$ cat src/rtl/ps2_kbmat.sv
// PS/2 set-2 keyboard receiver and decoder that maintains the 64-bit key matrix for the blink keyboard port.
// Optional frame timeout is enabled by defining PS2KBD_TIMEOUT_EN.
module ps2_kbmat #(
   parameter int FILT    = 8,
   parameter int TMO_CYC = 98304
) (
   input  logic        mck,
   input  logic        rin,
   input  logic        ps2_clk,
   input  logic        ps2_dat,
   output logic [8:0]  map_code,
   input  logic [6:0]  map_idx,
   output logic [63:0] kbmat,
   output logic        kbd_evt,
   output logic        err
);

   localparam int FW = (FILT > 1) ? $clog2(FILT) : 1;

   typedef enum logic [1:0] {RX_IDLE, RX_DATA, RX_PAR, RX_STOP} rx_state_t;

   logic [1:0]    clk_s_q, clk_s_d, dat_s_q, dat_s_d;
   logic          fclk_q, fclk_d;
   logic [FW-1:0] fcnt_q, fcnt_d;
   logic          fe;
   logic          dat;

   rx_state_t     state_q, state_d;
   logic [2:0]    bit_cnt_q, bit_cnt_d;
   logic [7:0]    shift_q, shift_d;
   logic          par_ok_q, par_ok_d;
   logic          strobe_q, strobe_d;
   logic          err_q, err_d;
   logic          tmo_hit;

   logic          ext_q, ext_d, brk_q, brk_d;
   logic [2:0]    skip_q, skip_d;
   logic          lookup_q, lookup_d;
   logic [8:0]    map_code_q, map_code_d;
   logic [63:0]   kbmat_q, kbmat_d;
   logic          evt_q, evt_d;

   assign dat = dat_s_q[1];

   // The filtered clock only follows the pin after FILT agreeing samples, which rejects glitches on the slow PS/2 line.
   always_comb begin
      clk_s_d = {clk_s_q[0], ps2_clk};
      dat_s_d = {dat_s_q[0], ps2_dat};
      fclk_d  = fclk_q;
      fcnt_d  = '0;
      fe      = 1'b0;
      if (clk_s_q[1] != fclk_q) begin
         if (fcnt_q == FW'(FILT - 1)) begin
            fclk_d = ~fclk_q;
            fe     = fclk_q;
         end else begin
            fcnt_d = fcnt_q + 1'b1;
         end
      end
   end

`ifdef PS2KBD_TIMEOUT_EN
   logic [16:0] tmo_cnt_q, tmo_cnt_d;

   assign tmo_hit = (state_q != RX_IDLE) && !fe && (tmo_cnt_q == 17'(TMO_CYC - 1));

   always_comb begin
      tmo_cnt_d = tmo_cnt_q + 17'd1;
      if (state_q == RX_IDLE || fe || tmo_hit)
         tmo_cnt_d = '0;
   end

   always_ff @(posedge mck) begin
      if (rin) tmo_cnt_q <= '0;
      else     tmo_cnt_q <= tmo_cnt_d;
   end
`else
   // Without the timeout a stalled frame simply waits for more clock edges.
   assign tmo_hit = 1'b0 & (TMO_CYC == 0);
`endif

   always_comb begin
      state_d   = state_q;
      bit_cnt_d = bit_cnt_q;
      shift_d   = shift_q;
      par_ok_d  = par_ok_q;
      strobe_d  = 1'b0;
      err_d     = 1'b0;
      if (fe) begin
         case (state_q)
            RX_IDLE: begin
               if (!dat) begin
                  state_d   = RX_DATA;
                  bit_cnt_d = 3'd0;
               end
            end
            RX_DATA: begin
               shift_d   = {dat, shift_q[7:1]};
               bit_cnt_d = bit_cnt_q + 3'd1;
               if (bit_cnt_q == 3'd7) state_d = RX_PAR;
            end
            RX_PAR: begin
               par_ok_d = ^{shift_q, dat};
               state_d  = RX_STOP;
            end
            RX_STOP: begin
               state_d = RX_IDLE;
               if (par_ok_q && dat) strobe_d = 1'b1;
               else                 err_d    = 1'b1;
            end
            default: state_d = RX_IDLE;
         endcase
      end else if (tmo_hit) begin
         state_d = RX_IDLE;
         err_d   = 1'b1;
         shift_d = '0;
      end
   end

   // Prefix bytes only set flags; a real scan code starts a one-cycle lookup through the external map.
   always_comb begin
      ext_d      = ext_q;
      brk_d      = brk_q;
      skip_d     = skip_q;
      lookup_d   = 1'b0;
      map_code_d = map_code_q;
      kbmat_d    = kbmat_q;
      evt_d      = 1'b0;
      if (strobe_q) begin
         if (skip_q != 3'd0) begin
            skip_d = skip_q - 3'd1;
         end else begin
            case (shift_q)
               8'hE1: skip_d = 3'd7;
               8'hE0: ext_d  = 1'b1;
               8'hF0: brk_d  = 1'b1;
               8'h00, 8'hFF: begin
                  kbmat_d = '0;
                  ext_d   = 1'b0;
                  brk_d   = 1'b0;
                  evt_d   = |kbmat_q;
               end
               8'hAA, 8'hFA, 8'hEE, 8'hFE: begin
               end
               default: begin
                  map_code_d = {ext_q, shift_q};
                  lookup_d   = 1'b1;
               end
            endcase
         end
      end else if (lookup_q) begin
         ext_d = 1'b0;
         brk_d = 1'b0;
         if (map_idx[6] && (kbmat_q[map_idx[5:0]] == brk_q)) begin
            kbmat_d[map_idx[5:0]] = ~brk_q;
            evt_d                 = 1'b1;
         end
      end
   end

   always_ff @(posedge mck) begin
      if (rin) begin
         clk_s_q    <= 2'b11;
         dat_s_q    <= 2'b11;
         fclk_q     <= 1'b1;
         fcnt_q     <= '0;
         state_q    <= RX_IDLE;
         bit_cnt_q  <= '0;
         shift_q    <= '0;
         par_ok_q   <= 1'b0;
         strobe_q   <= 1'b0;
         err_q      <= 1'b0;
         ext_q      <= 1'b0;
         brk_q      <= 1'b0;
         skip_q     <= '0;
         lookup_q   <= 1'b0;
         map_code_q <= '0;
         kbmat_q    <= '0;
         evt_q      <= 1'b0;
      end else begin
         clk_s_q    <= clk_s_d;
         dat_s_q    <= dat_s_d;
         fclk_q     <= fclk_d;
         fcnt_q     <= fcnt_d;
         state_q    <= state_d;
         bit_cnt_q  <= bit_cnt_d;
         shift_q    <= shift_d;
         par_ok_q   <= par_ok_d;
         strobe_q   <= strobe_d;
         err_q      <= err_d;
         ext_q      <= ext_d;
         brk_q      <= brk_d;
         skip_q     <= skip_d;
         lookup_q   <= lookup_d;
         map_code_q <= map_code_d;
         kbmat_q    <= kbmat_d;
         evt_q      <= evt_d;
      end
   end

   assign map_code = map_code_q;
   assign kbmat    = kbmat_q;
   assign kbd_evt  = evt_q;
   assign err      = err_q;

endmodule

$ cat config.mk
export PLATFORM = asap7
export DESIGN_NAME = ps2_kbmat
export DESIGN_NICKNAME = d
export VERILOG_FILES = /design/src/rtl/ps2_kbmat.sv
export SDC_FILE = /design/constraint.sdc
export NUM_CORES = 1
export LEC_CHECK = 0
export ABC_AREA = 0
export BUFFER_PORTS_ARGS = -buffer_cell BUFx2_ASAP7_75t_R
export CORE_MARGIN = 0.75
export CORE_UTILIZATION = 55
export CORNER = TC
export DETAILED_ROUTE_END_ITERATION = 6
export PLACE_DENSITY = 0.77
export SLEW_MARGIN = 20
export SYNTH_ARGS = -nofsm -noshare
export SYNTH_HDL_FRONTEND = slang
export SYNTH_SLANG_ARGS = --single-unit
$ cat constraint.sdc
# times in ps, capacitances in fF
create_clock -name mck -period 850 [get_ports mck]
set_clock_uncertainty 5 [all_clocks]
set_input_delay 255 -clock mck [delete_from_list [all_inputs] [get_ports mck]]
set_output_delay 255 -clock mck [all_outputs]
set_load 2 [all_outputs]
==> results.sh, run 1 <==
export IMPL_status="completed"
export IMPL_cts_clk_slew_worst_paths_ps=32
export IMPL_cts_sinks=104
export IMPL_antenna_cells=0
export IMPL_ios=86
export IMPL_synth_warnings=1
export IMPL_yosys_top_cells_count="AO21x1 (138), NOR2x1 (114), INVx1 (110)"
export IMPL_netlist_area_um2=102
export IMPL_drv_cap=0
export IMPL_cts_setup_buffers=0
export IMPL_hp_class="reg -> reg"
export IMPL_fin_hold_ws_ps=39.8
export IMPL_cp_arrival_ps=751
export IMPL_cp_max_fo=98
export IMPL_final_setup_viol_count=0
export IMPL_vias_per_cell=7.90
export IMPL_core_area_um2=183
export IMPL_drive_gt1_share_pct=27.9
export IMPL_wire_per_inst_um=2.19
export IMPL_fin_nets=933
export IMPL_totalWireLength_mm=2.25
export IMPL_grt_util_all_layers_pct=12.1
export IMPL_synthToLayoutAreaGrowth_pct=5.64
export IMPL_synth_cells=890
export IMPL_hpwl_mm=1.62
export IMPL_drc=0
export IMPL_grt_max_degree=99
export IMPL_critPathMaxStageDelay_ps=82
export IMPL_rows=50
export IMPL_final_antenna_net_count=0
export IMPL_grt_pass1_vias=7012
export IMPL_cp_start_kind="primary input"
export IMPL_grt_ovfl_total=0
export IMPL_yosysTopAreaCell="DFFHQNx1"
export IMPL_vias=8115
export IMPL_fin_setup_tns_ps=0
export IMPL_synthTopCellsByArea="DFFHQNx1 (30%), AO21x1 (12%), NOR2x1 (9.8%)"
export IMPL_gp_congestion=0.606
export IMPL_timing_slew_headroom_pct=24.5
export IMPL_drt_iter0_drc=286
export IMPL_start_util_pct=55.7
export IMPL_cts_tree="done"
export IMPL_critical_path_class="in -> reg"
export IMPL_synthFlopType="DFFHQNx1"
export IMPL_postCtsHoldBufs=0
export IMPL_ys_ff_latch=104
export IMPL_drt_m2_wl_um=871
export IMPL_fmax_mhz=1430
export IMPL_die_h_um=15.1
export IMPL_cts_repair_resized=0
export IMPL_route_m3_wl_mm=1.06
export IMPL_synth_top_area_share_pct=29.8
export IMPL_irDropWorstVdd_uv=992
export IMPL_min_period_over_period_pct=82.2
export IMPL_crit_chain="BUFx2, INVx1, OR4x1, AND4x1, AO21x1, AND4x1, AND3x1, BUFx6f, AO21x1, OA211x2"
export IMPL_synth_nets=901
export IMPL_worst_slew_pin_transition_ps=242
export IMPL_synthArstFlopShare_pct=0
export IMPL_cp_end_kind="flip-flop"
export IMPL_synth_distinct_cells=37
export IMPL_root_buffer="BUFx4"
export IMPL_hold_violations=0
export IMPL_synth_avg_cell_area_um2=0.115
export IMPL_yosysSeqAreaShare_pct=29.8
export IMPL_power_w=0.000241
export IMPL_synth_most_common_cell="AO21x1"
export IMPL_first_pass_iters=4
export IMPL_required_ps=902
export IMPL_power_density_nw_per_um2=2240
export IMPL_die_w_um=15.1
export IMPL_m4_length_um=265
export IMPL_cts_buffers=9
export IMPL_worst_path_max_delay_cell="INVx1"
export IMPL_maxSlewViolCount=0
export IMPL_dieArea_um2=228
export IMPL_fin_util_pct=58.8
export IMPL_rsz0062_at_grt="false"
export IMPL_port_buffers=85
export IMPL_ctsHtreeMaxLevel=3
export IMPL_period_needed_ps=699
export IMPL_grt_pass1_wl_mm=3.53
export IMPL_clk_latency_ps=70
export IMPL_clock_path_buffers=2
export IMPL_power_leakage_nw=112
-- path summary, 6_finish.rpt --
kind / from / to / slack, ps / depth (start not counted)
setup / recovery: map_idx[1] / kbmat[54] / 151 / 10
hold / removal: clk_s_q[0] / clk_s_q[1] / 40 / 1
setup reg to reg: shift_q[0] / kbmat[54] / 374 / 9
hold reg to reg: clk_s_q[0] / clk_s_q[1] / 40 / 1
-- metal layers --
| layer | vias to the layer above | part of all wire [%] | track usage [%] |
|---|---|---|---|
| M4 | 67 | 12 | 2.73 |
| M1 | 3163 | - | - |
| M3 | 605 | 47 | 22.7 |
| M2 | 4278 | 39 | 30.6 |
| M7 | - | 0 | 0 |
| M6 | 0 | 0.044 | 0 |
| M5 | 2 | 2.4 | 2.97 |
-- power by group --
| group | total (W) | internal, W | switching [W] |
|---|---|---|---|
| Sequential | 0.000144 | 0.000144 | 0.000000230 |
| Combinational | 0.0000176 | 0.00000390 | 0.0000136 |
| Clock | 0.0000798 | 0.0000261 | 0.0000537 |
-- registers in the layout (all words and copies together) (netlist names), 2 cells and up --
signal,cells
dat_s_q,2
shift_q,8
map_code,9
skip_q,3
fcnt_q,3
bit_cnt_q,3
state_q,2
kbmat,64
clk_s_q,2
-- cells by family after synthesis --
group / after synthesis / share of synthesized area, %
simple gates: 311 / 28.4
flops: 104 / 29.8
buf+inv: 180 / 10.7
compound gates: 285 / 29.6
xor+xnor: 10 / 1.57
-- cell type report --
class | instances | area (um2)
fillers | 1078 | 75.3
inverters | 110 | 4.84
flip-flops and latches | 104 | 30.3
repair buffers | 91 | 6.84
well taps | 100 | 2.92
multi-input cells | 606 | 60.7
clock inverters | 6 | 1.05
clock buffers | 10 | 1.04
-- worst max-delay path, delay by kind of cell --
kind / cells / cell delay, ps
AO/OA/AOI/OAI: 3 / 89
buffers and inverters: 3 / 166
AND/OR/NAND/NOR: 4 / 171
-- stage by stage --
stage / instance area (um2) / setup slack, ps / instances
after floorplan: 102 / 260 / 890
after global placement: 106 / 125 / 1011
after detailed placement: 106 / 123 / 1011
after CTS: 108 / 198 / 1027
after global routing: 108 / 158 / 1027
final: 108 / 151 / 1027
-- placed cells by master (no fill, tap or decap), types with 2 or more instances in the layout --
| master | n |
|---|---|
| AOI21x1 | 14 |
| BUFx6f | 2 |
| AOI22x1 | 4 |
| OR4x1 | 19 |
| DFFHQNx1 | 104 |
| OR3x1 | 56 |
| NAND2x1 | 30 |
| AND4x1 | 29 |
| AO21x1 | 138 |
| INVx5 | 2 |
| OAI22x1 | 5 |
| OAI21x1 | 5 |
| AOI211x1 | 2 |
| XNOR2x2 | 8 |
| BUFx3 | 4 |
| AND2x2 | 9 |
| BUFx2 | 85 |
| BUFx4 | 9 |
| XOR2x2 | 2 |
| NOR3x1 | 4 |
| AND5x1 | 11 |
| INVx3 | 2 |
| OR2x2 | 12 |
| INVx2 | 2 |
| NOR2x1 | 114 |
| CKINVDCx6p67 | 2 |
| OA211x2 | 83 |
| AND3x1 | 21 |
| INVx1 | 108 |
| AO31x2 | 4 |
| OA21x2 | 23 |
| OA31x2 | 4 |
No activity file was read; power rests on OpenSTA's default activity.
==> run 2, diff against run 1 <==
==> constraint.sdc (replaced) <==
# times in ps, capacitances in fF
create_clock -name mck -period 670 [get_ports mck]
set_clock_uncertainty 5 [all_clocks]
set_input_delay 201 -clock mck [delete_from_list [all_inputs] [get_ports mck]]
set_output_delay 201 -clock mck [all_outputs]
set_load 2 [all_outputs]
==> run 2 against run 1 <==
Effect of this change:
- non-clock buffer count increased by 5
- via count down 0.23%
- combinational power rose by 31%
- total power rose by 40%
- sequential cell count unchanged
- sequential power rose by 27%
- critical path depth unchanged
- clock power increased by 65%
- global-route usage is essentially flat
- critical path type unchanged
- largest cell class unchanged
==> results.sh, run 2 (same netlist as run 1, synthesis figures left out) <==
export IMPL_status="completed"
export IMPL_power_leakage_nw=114
export IMPL_cp_start_kind="primary input"
export IMPL_worst_slew_pin_transition_ps=181
export IMPL_drv_cap=0
export IMPL_layout_cells_non_filler=1032
export IMPL_route_m3_wl_mm=1.08
export IMPL_clk_latency_ps=70
export IMPL_m4_length_um=260
export IMPL_root_buffer="BUFx4"
export IMPL_ctsHtreeMaxLevel=3
export IMPL_core_area_um2=183
export IMPL_synthToLayoutAreaGrowth_pct=6.91
export IMPL_seqPwrFrac_pct=54.0
export IMPL_rows=50
export IMPL_cp_arrival_ps=625
export IMPL_drt_m2_wl_um=882
export IMPL_vias_per_cell=7.84
export IMPL_dieArea_um2=228
export IMPL_combPwrFrac_pct=6.8
export IMPL_grt_max_degree=59
export IMPL_totalWireLength_mm=2.29
export IMPL_placed_cells=1016
export IMPL_hpwl_mm=1.63
export IMPL_period_needed_ps=575
export IMPL_die_w_um=15.1
export IMPL_final_common_cell="AO21x1"
export IMPL_swShare_pct=24.8
export IMPL_clock_path_buffers=2
export IMPL_grt_util_all_layers_pct=12.1
export IMPL_cts_sinks=104
export IMPL_cts_clk_slew_worst_paths_ps=32
export IMPL_r2r_end="kbmat[44]"
export IMPL_fmax_mhz=1740
export IMPL_r2r_slack_ps=215
export IMPL_hp_class="reg -> reg"
export IMPL_hold_violations=0
export IMPL_largest_reg_flops=64
export IMPL_drc=0
export IMPL_cts_buffers=9
export IMPL_clkPwrFrac_pct=39.2
export IMPL_final_cell_mix="AO21x1 (138), NOR2x1 (114), INVx1 (108)"
export IMPL_min_period_over_period_pct=85.8
export IMPL_crit_start="map_idx[1]"
export IMPL_irDropWorstVdd_uv=1150
export IMPL_drt_iter0_drc=268
export IMPL_cts_tree="done"
export IMPL_die_h_um=15.1
export IMPL_antenna_cells=0
export IMPL_ios=86
export IMPL_timing_slew_headroom_pct=43.4
export IMPL_cts_repair_resized=0
export IMPL_wire_per_inst_um=2.21
export IMPL_maxSlewViolCount=0
export IMPL_internal_power_w=0.000254
export IMPL_postCtsHoldBufs=0
export IMPL_fin_setup_tns_ps=0
export IMPL_port_buffers=85
export IMPL_gp_congestion=0.591
export IMPL_grt_pass1_vias=7039
export IMPL_drive_gt1_share_pct=28.3
export IMPL_switchingPower_w=0.0000838
export IMPL_fillerInstances=1065
export IMPL_power_density_nw_per_um2=3100
export IMPL_final_setup_viol_count=0
export IMPL_fin_nets=938
export IMPL_grt_ovfl_total=0
export IMPL_rsz0062_at_grt="false"
export IMPL_cp_max_fo=57
export IMPL_start_util_pct=55.7
export IMPL_worst_r2r_path_depth=7
export IMPL_critical_path_class="in -> reg"
export IMPL_r2r_start="strobe_q"
export IMPL_cp_endpoint="kbmat[35]"
export IMPL_first_pass_iters=4
export IMPL_cts_setup_buffers=0
export IMPL_cp_end_kind="flip-flop"
export IMPL_final_antenna_net_count=0
export IMPL_required_ps=721
export IMPL_grt_pass1_wl_mm=3.52
export IMPL_vias=8096
run 2: through the flow:
stage | total power, W | cell area (um2) | util (%) | hold slack (ps) | setup slack (ps)
floorplan | 0.000211 | 102 | - | 40.7 | 134
global placement | 0.000214 | 106 | 58.0 | 40.7 | 41.4
detailed placement | 0.000214 | 106 | 58.0 | 41.1 | 36.4
CTS | 0.000339 | 109 | 59.5 | 40.1 | 113
global route | 0.000345 | 109 | 59.5 | 41.4 | 93.5
finish | 0.000338 | 109 | 59.5 | 40.0 | 95.1
run 2: worst max-delay path, stage by stage:
cell and delay (ps):
BUFx2 51, NOR2x1 75, AND3x1 41, OR3x1 34
OA31x2 26, OR4x1 46, OAI21x1 19, AND3x2 31
BUFx6f 38, OA211x2 42
run 2: per-layer routing:
layer | share of wire [%] | global-route usage, %
M2 | 39 | 29.5
M3 | 47 | 23.3
M4 | 11 | 2.89
M5 | 2.6 | 3.17
M6 | 0 | 0
M7 | 0 | 0
run 2: final cells by class:
type	count	area [um2]	area share (%)
clock buffer	14	2.19	2.01
clock inverter	2	0.642	0.589
inverter	110	4.84	4.44
multi-input combinational	606	60.7	55.7
sequential	104	30.3	27.8
tap	100	2.92	2.68
timing repair buffer	96	7.39	6.78
run 2: worst min path at each step:
stage	from	endpoint	slack [ps]	cells past startpoint
floorplan	clk_s_q[0]	clk_s_q[1]	41	1
global placement	dat_s_q[0]	dat_s_q[1]	41	1
detailed placement	dat_s_q[0]	dat_s_q[1]	41	1
CTS	dat_s_q[0]	dat_s_q[1]	40	1
global route	dat_s_q[0]	dat_s_q[1]	41	1
finish	dat_s_q[0]	dat_s_q[1]	40	1
run 2: power by group through the flow:
stage | combinational [W] | clock [W] | sequential [W]
after floorplan | 0.0000202 | 0 | 0.000191
after global placement | 0.0000226 | 0 | 0.000191
after detailed placement | 0.0000226 | 0 | 0.000191
after CTS | 0.0000227 | 0.000134 | 0.000183
after global routing | 0.0000238 | 0.000139 | 0.000183
final | 0.0000231 | 0.000132 | 0.000183
